--- config.mk ---
export PLATFORM = asap7
export DESIGN_NAME = mdio_master
export DESIGN_NICKNAME = d
export VERILOG_FILES = /design/src/rtl/mdio_master.sv
export SDC_FILE = /design/constraint.sdc
export NUM_CORES = 1
export LEC_CHECK = 0
export BUFFER_PORTS_ARGS = -buffer_cell BUFx2_ASAP7_75t_R
export CORE_MARGIN = 1
export CORE_UTILIZATION = 30
export CORNER = TC
export CTS_BUF_LIST = BUFx4_ASAP7_75t_R BUFx8_ASAP7_75t_R BUFx16f_ASAP7_75t_R
export CTS_CLUSTER_DIAMETER = 10
export DETAILED_ROUTE_END_ITERATION = 12
export PLACE_DENSITY_LB_ADDON = 0.08
export SETUP_SLACK_MARGIN = 15.0
export SYNTH_ARGS = -nofsm -noshare
export SYNTH_HDL_FRONTEND = slang
export SYNTH_SLANG_ARGS = --single-unit
export TNS_END_PERCENT = 100
--- constraint.sdc ---
# times in ps, capacitances in fF
create_clock -name clk -period 441 [get_ports clk]
set_clock_uncertainty 15 [all_clocks]
set_input_delay 88.2 -clock clk [delete_from_list [all_inputs] [get_ports clk]]
set_output_delay 88.2 -clock clk [all_outputs]
set_load 5 [all_outputs]
--- src/rtl/mdio_master.sv ---
// Clause-22 MDIO management initiator: serialises one read/write command per frame
// onto MDC/MDIO and returns read data plus a turnaround-error flag.
module mdio_master #(
  parameter int unsigned CLK_DIV      = 10,
  parameter int unsigned PREAMBLE_LEN = 32
) (
  input  logic        clk,
  input  logic        rstn,
  input  logic        cmd_valid,
  output logic        cmd_ready,
  input  logic        cmd_write,
  input  logic [4:0]  cmd_phyad,
  input  logic [4:0]  cmd_regad,
  input  logic [15:0] cmd_wdata,
  output logic        rsp_valid,
  output logic [15:0] rsp_rdata,
  output logic        rsp_err,
  output logic        busy,
  output logic        mdc,
  output logic        mdio_o,
  output logic        mdio_oen,
  input  logic        mdio_i
);

  typedef enum logic [2:0] {S_IDLE, S_PRE, S_HDR, S_TA, S_DATA, S_DONE} state_t;

  localparam logic [8:0] HALF     = 9'(CLK_DIV);
  localparam logic [8:0] LAST     = 9'(2 * CLK_DIV - 1);
  localparam logic [5:0] PRE_LAST = 6'(PREAMBLE_LEN - 1);

  state_t      state, state_n;
  logic [8:0]  half_cnt, half_n;
  logic [5:0]  bit_cnt, bit_n;
  logic        wr_q, wr_n;
  logic [31:0] tx_sr, tx_n;
  logic [15:0] rx_sr, rx_n;
  logic        err_q, err_n;
  logic        mdc_n, o_n, oen_n, rv_n, re_n;
  logic [15:0] rd_n;
  logic [31:0] frame;
  logic        sync1, sync2;

  assign cmd_ready = (state == S_IDLE);
  assign busy      = (state != S_IDLE);

  always_comb begin
    state_n = state;
    half_n  = half_cnt;
    bit_n   = bit_cnt;
    wr_n    = wr_q;
    tx_n    = tx_sr;
    rx_n    = rx_sr;
    err_n   = err_q;
    mdc_n   = mdc;
    o_n     = mdio_o;
    oen_n   = mdio_oen;
    rv_n    = 1'b0;
    rd_n    = rsp_rdata;
    re_n    = rsp_err;
    frame   = '0;
    case (state)
      S_IDLE: begin
        if (cmd_valid) begin
          // Reads carry ones after REGAD; those bits are never driven (oen high).
          frame = {2'b01, (cmd_write ? 2'b01 : 2'b10), cmd_phyad, cmd_regad,
                   (cmd_write ? {2'b10, cmd_wdata} : 18'h3FFFF)};
          wr_n   = cmd_write;
          half_n = '0;
          bit_n  = '0;
          rx_n   = '0;
          err_n  = 1'b0;
          mdc_n  = 1'b0;
          oen_n  = 1'b0;
          if (PREAMBLE_LEN != 0) begin
            state_n = S_PRE;
            o_n     = 1'b1;
            tx_n    = frame;
          end else begin
            state_n = S_HDR;
            o_n     = frame[31];
            tx_n    = {frame[30:0], 1'b0};
          end
        end
      end
      S_DONE: state_n = S_IDLE;
      default: begin
        if (half_cnt != LAST) begin
          half_n = half_cnt + 9'd1;
          mdc_n  = (half_cnt + 9'd1 >= HALF);
        end else begin
          // Last high-phase cycle: sample, then open the next bit.
          half_n = '0;
          mdc_n  = 1'b0;
          bit_n  = bit_cnt + 6'd1;
          if (!wr_q && state == S_TA && bit_cnt == 6'd1) err_n = sync2;
          if (!wr_q && state == S_DATA) rx_n = {rx_sr[14:0], sync2};
          case (state)
            S_PRE:  if (bit_cnt == PRE_LAST) begin state_n = S_HDR;  bit_n = '0; end
            S_HDR:  if (bit_cnt == 6'd13) begin
                      state_n = S_TA;
                      bit_n   = '0;
                      oen_n   = !wr_q;
                    end
            S_TA:   if (bit_cnt == 6'd1)  begin state_n = S_DATA; bit_n = '0; end
            S_DATA: if (bit_cnt == 6'd15) begin state_n = S_DONE; bit_n = '0; end
            default: ;
          endcase
          if (state_n == S_DONE) begin
            o_n   = 1'b1;
            oen_n = 1'b1;
            rv_n  = 1'b1;
            rd_n  = wr_q ? 16'h0000 : rx_n;
            re_n  = wr_q ? 1'b0 : err_n;
          end else if (state_n != S_PRE) begin
            o_n  = tx_sr[31];
            tx_n = {tx_sr[30:0], 1'b0};
          end
        end
      end
    endcase
  end

  always_ff @(posedge clk or negedge rstn) begin
    if (!rstn) begin
      state     <= S_IDLE;
      half_cnt  <= '0;
      bit_cnt   <= '0;
      wr_q      <= 1'b0;
      tx_sr     <= '0;
      rx_sr     <= '0;
      err_q     <= 1'b0;
      mdc       <= 1'b0;
      mdio_o    <= 1'b1;
      mdio_oen  <= 1'b1;
      rsp_valid <= 1'b0;
      rsp_rdata <= '0;
      rsp_err   <= 1'b0;
      sync1     <= 1'b1;
      sync2     <= 1'b1;
    end else begin
      state     <= state_n;
      half_cnt  <= half_n;
      bit_cnt   <= bit_n;
      wr_q      <= wr_n;
      tx_sr     <= tx_n;
      rx_sr     <= rx_n;
      err_q     <= err_n;
      mdc       <= mdc_n;
      mdio_o    <= o_n;
      mdio_oen  <= oen_n;
      rsp_valid <= rv_n;
      rsp_rdata <= rd_n;
      rsp_err   <= re_n;
      sync1     <= mdio_i;
      sync2     <= sync1;
    end
  end

endmodule
==> impl_results.md, run 1 <==
* R2r worst-path depth at 7
* Clock sink count at 91
* Yosys synthesis warning count at 1
* ANT nets after route at 0
* Post-synth top area share at 0.470
* Setup crit end kind: register
* Final Critical Period at 409 ps
* # setup viols final at 0
* Register bit total from synthesis at 91
* Largest net degree at the start of global routing at 45
* Slew @ Worst Pin at 204 ps
* PortBufs at 53
* Tot GR Track Use at 0.0614
* Hold_ws at 5.99 ps
* Placer congestion estimate at 0.518
* DRT Pass-1 Iters at 3
* GRT overflow at 0
* Initial Util at 0.305
* Die width at 17.6 µm
* DR vias at 5085
* DRC at 0
* Status: completed
* First-pass GRT wire length at 2450 µm
* Vias per cell at 6.54
* Setup CP Type: register to register
* CP Launch Type: register
* Non-Filler Instances at 777
* Worst path arrival time at 443 ps
* CTS tree: built
* Starting DRC count in detailed routing at 120
* VDD IR max at 0.00230 V
* Mapped cell area at 73.4 µm²
* Synth Instances at 519
* CORE AREA at 240 µm²
* Yosys cell types at 31
* Endpoints failing hold at 0
* RSZ-0062 raised after global routing: false
* Max-Cap Viols at 0
* Layout Nets at 690
* Hold Buf Count CTS at 0
* Routed length per instance at 1.94 µm
* Fmax at 2450 MHz
* Chip Height at 17.6 µm
* CTS buffer count at 9
* Worst R2R End: tx_sr[17]
* Reg2reg start: bit_cnt[1]
* Cells after DPL at 760
* Hold-critical path depth at 1
* Slowest stage delay, CP at 66 ps
* Endpoint, Worst Hold: sync1
* Routed WL at 1510 µm
* H-tree levels at 3
* Area grow syn2layout at 15.9%
* Critical path's slowest cell: DFFASRHQNx1
* Pleak at 61.6 nW
* I/O pins at 54
* Clock transition at path regs at 27 ps
* Required @ worst endpoint at 475 ps
* Max_slew headroom at 0.363
* Vias in the first global route at 4875
* Worst skew pair latency at 66 ps
* Worst-path fanout max at 13
* Worst path cell trace: OR4x2 -> OR4x1 -> OR2x2 -> OA211x2 -> NOR2x2 -> BUFx6f -> OA21x2
* Ant. Diodes at 0
* Dpl hpwl at 993 µm
* Top post-synthesis cells by area: DFFASRHQNx1 47%, AO21x1 8.0%, OAI21x1 7.5%
* Synth area leader: DFFASRHQNx1
* Share of layout cells above drive strength 1 at 0.267
* Seq/Total Area, Yosys at 0.470
* Period utilization at 0.927
* Num rows at 57
* Deepest clock path buffer count at 2
* Setup TNS at 0 ps
* Pins Over Slew Limit at 0
* Hold Crit Start: mdio_i
* Mean post-synth cell area at 0.141 µm²
* R2R setup slack at 32 ps
* Die area at 311 µm²
* Power Density at 10300 nW/µm²
* Clock Root Buffer: BUFx4
* Worst Hold Class: input pin to register
## cells by family after synthesis
kind of cell           share of synthesized area
buffers and inverters                     0.0773
AO/OA/AOI/OAI                              0.260
flip-flops                                 0.470
AND/OR/NAND/NOR                            0.190
other                                   0.000596
XOR/XNOR                                 0.00219
## layer usage
metal | wire length [µm] | vias up | global-route usage
M2 | 621 | 2908 | 0.140
M5 | 36 | 0 | 0.0161
M1 | - | 1953 | -
M3 | 756 | 196 | 0.125
M4 | 91 | 28 | 0.0184
M6 | 0 | 0 | 0
M7 | 0 | - | 0
## worst max-delay path by stage
stage	startpoint	end	cells after the start
finish	bit_cnt[1]	tx_sr[17]	7
global route	bit_cnt[1]	tx_sr[17]	7
CTS	state[1]	busy	4
detailed placement	bit_cnt[3]	tx_sr[30]	7
global placement	bit_cnt[3]	tx_sr[30]	7
floorplan	bit_cnt[2]	tx_sr[31]	9
## area by class of cell
class                   count  area, µm²
multi-input cells         331       33.2
repair buffers             74       5.86
clock inverters             4      0.306
clock buffers              11       1.27
tie cells                  91       3.98
inverters                  61       2.67
flip-flops and latches     91       34.5
well taps                 114       3.32
fillers                  1204        155
## cell usage in the layout (no fill, tap or decap)
master        n
DFFASRHQNx1  91
TIEHIx1      91
AO21x1       67
INVx1        61
BUFx2        52
OAI21x1      47
OA21x2       28
AND2x2       27
OR3x1        25
AND3x1       22
OR2x2        21
NOR2x1       20
BUFx3        19
OAI22x1      18
NAND2x1      12
AOI21x1      11
BUFx4         9
OR4x1         8
OR4x2         4
OA211x2       4
AND5x1        3
AO32x1        3
INVx3         3
NAND3x1       2
AND4x2        2
AND4x1        2
BUFx8         2
BUFx6f        2
OR5x1         1
NOR2x2        1
NOR3x1        1
XNOR2x2       1
AOI22x1       1
INVx4         1
BUFx5         1
## registers in the layout (all words and copies together), names as in the netlist, 3 cells and up
| register | flops |
|---|---|
| half_cnt | 9 |
| rsp_rdata | 16 |
| bit_cnt | 6 |
| tx_sr | 32 |
| rx_sr | 16 |
| state | 3 |
## Yosys cell counts
cell type     n
AND3x1       22
OR4x2         4
OA21x2       28
OAI22x1      18
AND5x1        3
NAND3x1       2
AO21x1       67
OR4x1         8
AND2x2       27
AOI21x1      11
NOR2x1       20
NAND2x1      12
XNOR2x2       1
OA211x2       4
BUFx3         7
NOR3x1        1
BUFx2        22
AND4x2        2
AOI22x1       1
OR5x1         1
NOR2x2        1
TIEHIx1       1
OR2x2        21
OR3x1        25
DFFASRHQNx1  91
AND4x1        2
AO32x1        3
INVx1        61
OAI21x1      47
BUFx6f        3
BUFx4f        3
## stage by stage
stage | instance area, µm² | util | power (W) | setup slack, ps
floorplan | 77.3 | - | 0.000701 | 69.7
global placement | 83.3 | 0.347 | 0.000735 | 44.0
detailed placement | 83.3 | 0.347 | 0.000737 | 41.3
CTS | 85.0 | 0.354 | 0.000876 | 15.4
global route | 85.1 | 0.354 | 0.000908 | 21.8
finish | 85.1 | 0.354 | 0.000873 | 32.2
## power breakdown
part	total (W)	internal [W]	switching (W)
Combinational	0.000323	0.000171	0.000152
Clock	0.000141	0.0000559	0.0000852
Sequential	0.000408	0.000335	0.0000737
Total	0.000873	0.000562	0.000311
## what timing repair did
action	CTS	global route
gates resized for setup	2	1
pin swaps	0	0
hold endpoints to repair	0	0
setup buffers	1	1
endpoints found under the setup margin	2	2
## critical path: cells and delay by family, from the launching register on
family	cells	cell delay, ps
buf+inv	1	38
compound gates	2	83
flops	1	66
simple gates	4	183
Note: power is estimated with default switching activity, not from simulation.
==> run 2, diff against run 1 <==
SETUP_SLACK_MARGIN = 50.0   (was 15.0)
==> run 2 against run 1 <==
Net effect:
- routed wire length increased by 0.40%
- largest power group unchanged
- via count is 0.96% higher
- first-iteration DRC count down 3.3%
- power rose by 0.70%
- cell count rose by 0.51%
- hold slack got worse by 0.26 ps
- highest routed layer unchanged
==> impl_results.md, run 2 (same netlist as run 1, synthesis figures left out) <==
* Setup CP Type: register to primary output
* Die area at 311 µm²
* Internal power at 0.000567 W
* Crit path top cell by count: BUFx3
* DRC at 0
* Period utilization at 0.887
* Post-layout util at 0.356
* Vias in the first global route at 4898
* Dpl hpwl at 993 µm
* Total power at 0.000879 W
* Slowest stage delay, CP at 64 ps
* Hold_ws at 5.74 ps
* Max_slew headroom at 0.364
* Most frequent cells in the layout: 91 x DFFASRHQNx1, 91 x TIEHIx1, 67 x AO21x1
* Worst path arrival time at 288 ps
* Pleak at 62.7 nW
* Layout Nets at 694
* H-tree levels at 3
* Ant. Diodes at 0
* Tot GR Track Use at 0.0616
* Largest register FFs at 32
* Largest registers: tx_sr (32), rsp_rdata (16), rx_sr (16)
* R2r worst-path depth at 7
* Buf/Inv on CP at 3
* Comb power frac at 0.374
* Critical path's slowest cell: DFFASRHQNx1
* Placer congestion estimate at 0.518
* Deepest clock path buffer count at 2
* Critical path's top delay family: buffers and inverters
* Num rows at 57
* Seq pwr share at 0.465
* Clock Power Share at 0.161
* Hold-critical path depth at 1
* Fmax at 2560 MHz
* Required @ worst endpoint at 338 ps
* Worst skew pair latency at 66 ps
* First-pass GRT wire length at 2460 µm
* DRT Pass-1 Iters at 3
* Power Density at 10300 nW/µm²
* Clock transition at path regs at 27 ps
* Fill cells at 1211
* Worst Hold Class: input pin to register
* Worst path cell trace: BUFx3 -> NAND2x1 -> BUFx8 -> BUFx3
* RSZ-0062 raised after global routing: true
* Setup TNS at 0 ps
* Register name with the most flops: tx_sr
* PortBufs at 53
* Net switching power at 0.000312 W
* CTS tree: built
* Critical path depth at 4
* Pins Over Slew Limit at 0
* Chip Height at 17.6 µm
* Slew @ Worst Pin at 204 ps
* Routed WL at 1510 µm
* Initial Util at 0.305
* Share of layout cells above drive strength 1 at 0.273
* Status: completed
* Starting DRC count in detailed routing at 116
* Register area at 34.5 µm²
* CP Launch Type: register
* CTS buffer count at 9
* Max-Cap Viols at 0
* Area occupied by multi-input gates at 33.2 µm²
* Endpoints failing hold at 0
* # setup viols final at 0
* R2R setup slack at 65 ps
* Area grow syn2layout at 16.6%
* Worst-path fanout max at 43
* GRT overflow at 0
* Routed length per instance at 1.94 µm
* Final Critical Period at 391 ps
* VDD IR max at 0.00243 V
* Sw Share at 0.355
* ANT nets after route at 0
* Clock sink count at 91
* Clock Root Buffer: BUFx4
* Die width at 17.6 µm
* CORE AREA at 240 µm²
* Setup crit end kind: primary output
* DR vias at 5134
* Vias per cell at 6.57
* I/O pins at 54
* Largest net degree at the start of global routing at 45
## run 2: cell count changes in the layout (fill, tap and decap cells not counted), sizes merged
| cell | change |
|---|---|
| BUF | +4 |
## run 2: final timing paths
| path | start | to |
|---|---|---|
| worst max-delay path | state[1] | busy |
| worst min-delay path | mdio_i | sync1 |
| worst max register to register | half_cnt[6] | bit_cnt[3] |
| worst min register to register | sync1 | sync2 |
| max in group asynchronous | rstn | tx_sr[18] |
| min in group asynchronous | rstn | rsp_rdata[15] |
## run 2: timing repair
item | in CTS | in global routing
setup buffers | 5 | 1
hold endpoints to repair | 0 | 0
gates resized for setup | 6 | 3
setup endpoints to repair | 7 | 23
cloned | 0 | 0
hold buffers | 0 | 0
pin swaps | 1 | 1
## run 2: per-layer routing
layer | GRT usage | routed length (µm)
M4 | 0.0184 | 89
M3 | 0.125 | 760
M2 | 0.141 | 626
M6 | 0 | 0
M7 | 0 | 0
M5 | 0.0161 | 36
## run 2: cell type report
| class | count | area share |
|---|---|---|
| Sequential cell | 91 | 0.403 |
| Inverter | 61 | 0.0314 |
| Multi-Input combinational cell | 331 | 0.388 |
| Tie cell | 91 | 0.0465 |
| Clock inverter | 4 | 0.00358 |
| Clock buffer | 11 | 0.0148 |
| Tap cell | 114 | 0.0389 |
| Timing Repair Buffer | 78 | 0.0741 |
## run 2: per-stage QoR
step	area, µm²	setup slack [ps]	instances
detailed placement	83.3	41.3	760
floorplan	77.3	69.7	609
global placement	83.3	44.0	760
global route	85.6	44.3	781
finish	85.6	49.9	781
CTS	85.4	50.5	780
## run 2: power groups by stage
stage / Sequential, W / Clock [W] / Combinational (W)
global route: 0.000415 / 0.000152 / 0.000347
floorplan: 0.000406 / 0 / 0.000295
detailed placement: 0.000417 / 0 / 0.000320
finish: 0.000408 / 0.000141 / 0.000329
CTS: 0.000409 / 0.000145 / 0.000326
global placement: 0.000417 / 0 / 0.000319
==> run 3, diff against run 2 <==
BUFFER_PORTS_ARGS = unset   (was -buffer_cell BUFx2_ASAP7_75t_R)
DONT_BUFFER_PORTS = 1   (was unset)
==> run 3 against run 2 <==
Net effect:
- die area stayed put
- largest cell class unchanged
- sequential cell count stayed put
- critical path type unchanged
- count of clock-buffer cells in the layout is 2 lower
- core utilization is 1.8 points lower
- non-clock buffer count is 57 lower
- via count is 4.9% lower
==> impl_results.md, run 3 (same netlist as run 1, synthesis figures left out) <==
* RSZ-0062 raised after global routing: true
* Sw Share at 0.365
* H-tree levels at 3
* Worst Hold Class: input pin to register
* I/O pins at 54
* Register name with the most flops: tx_sr
* Ant. Diodes at 0
* Worst-path fanout max at 43
* Hold_ws at 13.5 ps
* Share of layout cells above drive strength 1 at 0.206
* Routed wl M4 at 76 µm
* Clock Root Buffer: BUFx4
* GRT overflow at 0
* ANT nets after route at 0
* Status: completed
* CTS buffer count at 9
* CP Launch Type: register
* Largest net degree at the start of global routing at 92
* Internal power at 0.000551 W
* Final Critical Period at 387 ps
* Largest register FFs at 32
* Most frequent cells in the layout: 91 x DFFASRHQNx1, 91 x TIEHIx1, 67 x AO21x1
* Worst path cell trace: BUFx3 -> NAND2x1 -> BUFx5
* Net switching power at 0.000317 W
* Fill cells at 1194
* Vias in the first global route at 4546
* Critical path's slowest cell: DFFASRHQNx1
* Fmax at 2580 MHz
* CTS tree: built
* CORE AREA at 240 µm²
* Routed length per instance at 2.04 µm
* Die area at 311 µm²
* Chip Height at 17.6 µm
* Max_slew headroom at 0.381
* Setup crit end kind: primary output
* Slew @ Worst Pin at 198 ps
* DRC at 0
* Starting DRC count in detailed routing at 116
* Area grow syn2layout at 10.8%
* M3 WL at 749 µm
* Slowest stage delay, CP at 81 ps
* DRT Pass-1 Iters at 3
* Max-Cap Viols at 0
* # setup viols final at 0
* Worst skew pair latency at 67 ps
* Period utilization at 0.877
* Power Density at 10700 nW/µm²
* Die width at 17.6 µm
* Clock Power Share at 0.161
* PortBufs at 0
* Initial Util at 0.305
* Vias per cell at 6.74
* Seq pwr share at 0.473
* Endpoints failing hold at 0
* Worst path arrival time at 284 ps
* Layout Nets at 637
* Dpl hpwl at 964 µm
* DR vias at 4883
* Setup CP Type: register to primary output
* Clock sink count at 91
* R2R setup slack at 65 ps
* M2 WL at 619 µm
* Num rows at 57
* Setup TNS at 0 ps
* R2r worst-path depth at 7
* VDD IR max at 0.00183 V
* Pins Over Slew Limit at 0
* Routed WL at 1480 µm
* Pleak at 56.6 nW
* Deepest clock path buffer count at 2
* Largest registers: tx_sr (32), rsp_rdata (16), rx_sr (16)
* Tot GR Track Use at 0.0599
* Clock transition at path regs at 30 ps
* First-pass GRT wire length at 2370 µm
* Comb power frac at 0.367
* Hold-critical path depth at 2
* Placer congestion estimate at 0.514
* Required @ worst endpoint at 338 ps
==> run 3: layer usage <==
metal / up-vias / share of wire / global-route usage
M1: 1848 / - / -
M2: 2853 / 0.42 / 0.139
M3: 152 / 0.51 / 0.122
M4: 28 / 0.051 / 0.0153
M5: 2 / 0.022 / 0.0165
M6: 0 / 0 / 0
M7: - / 0 / 0
==> run 3: timing repair <==
action / CTS / global route
setup buffers: 3 / 0
hold buffers: 3 / 0
endpoints found under the setup margin: 5 / 25
endpoints found under the hold margin: 92 / 0
pin swaps: 1 / 0
==> run 3: final timing paths <==
| path | start | end |
|---|---|---|
| setup / recovery | state[1] | busy |
| hold / removal | cmd_valid | wr_q |
| setup reg to reg | bit_cnt[2] | tx_sr[30] |
| hold reg to reg | sync1 | sync2 |
| max in group asynchronous | rstn | mdio_o |
| min in group asynchronous | rstn | rsp_valid |
==> run 3: through the flow <==
stage | utilization | total power [W] | instances | cell area, µm² | worst slack (ps)
after floorplan | - | 0.000701 | 609 | 77.3 | 69.7
after global placement | 0.329 | 0.000724 | 703 | 79.1 | 50.5
after detailed placement | 0.329 | 0.000726 | 703 | 79.1 | 47.6
after CTS | 0.338 | 0.000875 | 725 | 81.3 | 39.5
after global routing | 0.338 | 0.000904 | 725 | 81.3 | 40.9
final | 0.338 | 0.000868 | 725 | 81.3 | 54.0
==> run 3: layout make-up <==
type                            instances  area (µm²)  area share
Tie cell                               91        3.98      0.0490
Sequential cell                        91        34.5       0.424
Multi-Input combinational cell        331        33.2       0.408
Clock inverter                          7       0.642     0.00789
Timing Repair Buffer                   21        2.10      0.0258
Tap cell                              114        3.32      0.0409
Clock buffer                            9       0.919      0.0113
Inverter                               61        2.68      0.0330
==> run 3: power by group through the flow <==
stage | registers, W | clock network [W] | logic [W]
detailed placement | 0.000418 | 0 | 0.000308
global placement | 0.000418 | 0 | 0.000306
floorplan | 0.000406 | 0 | 0.000295
finish | 0.000410 | 0.000139 | 0.000318
global route | 0.000417 | 0.000151 | 0.000336
CTS | 0.000411 | 0.000144 | 0.000320
==> run 3: critical path: cells and delay by family (launching register included) <==
kind,cells,cell delay [ps]
buffers and inverters,2,92
flip-flops,1,81
AND/OR/NAND/NOR,1,24
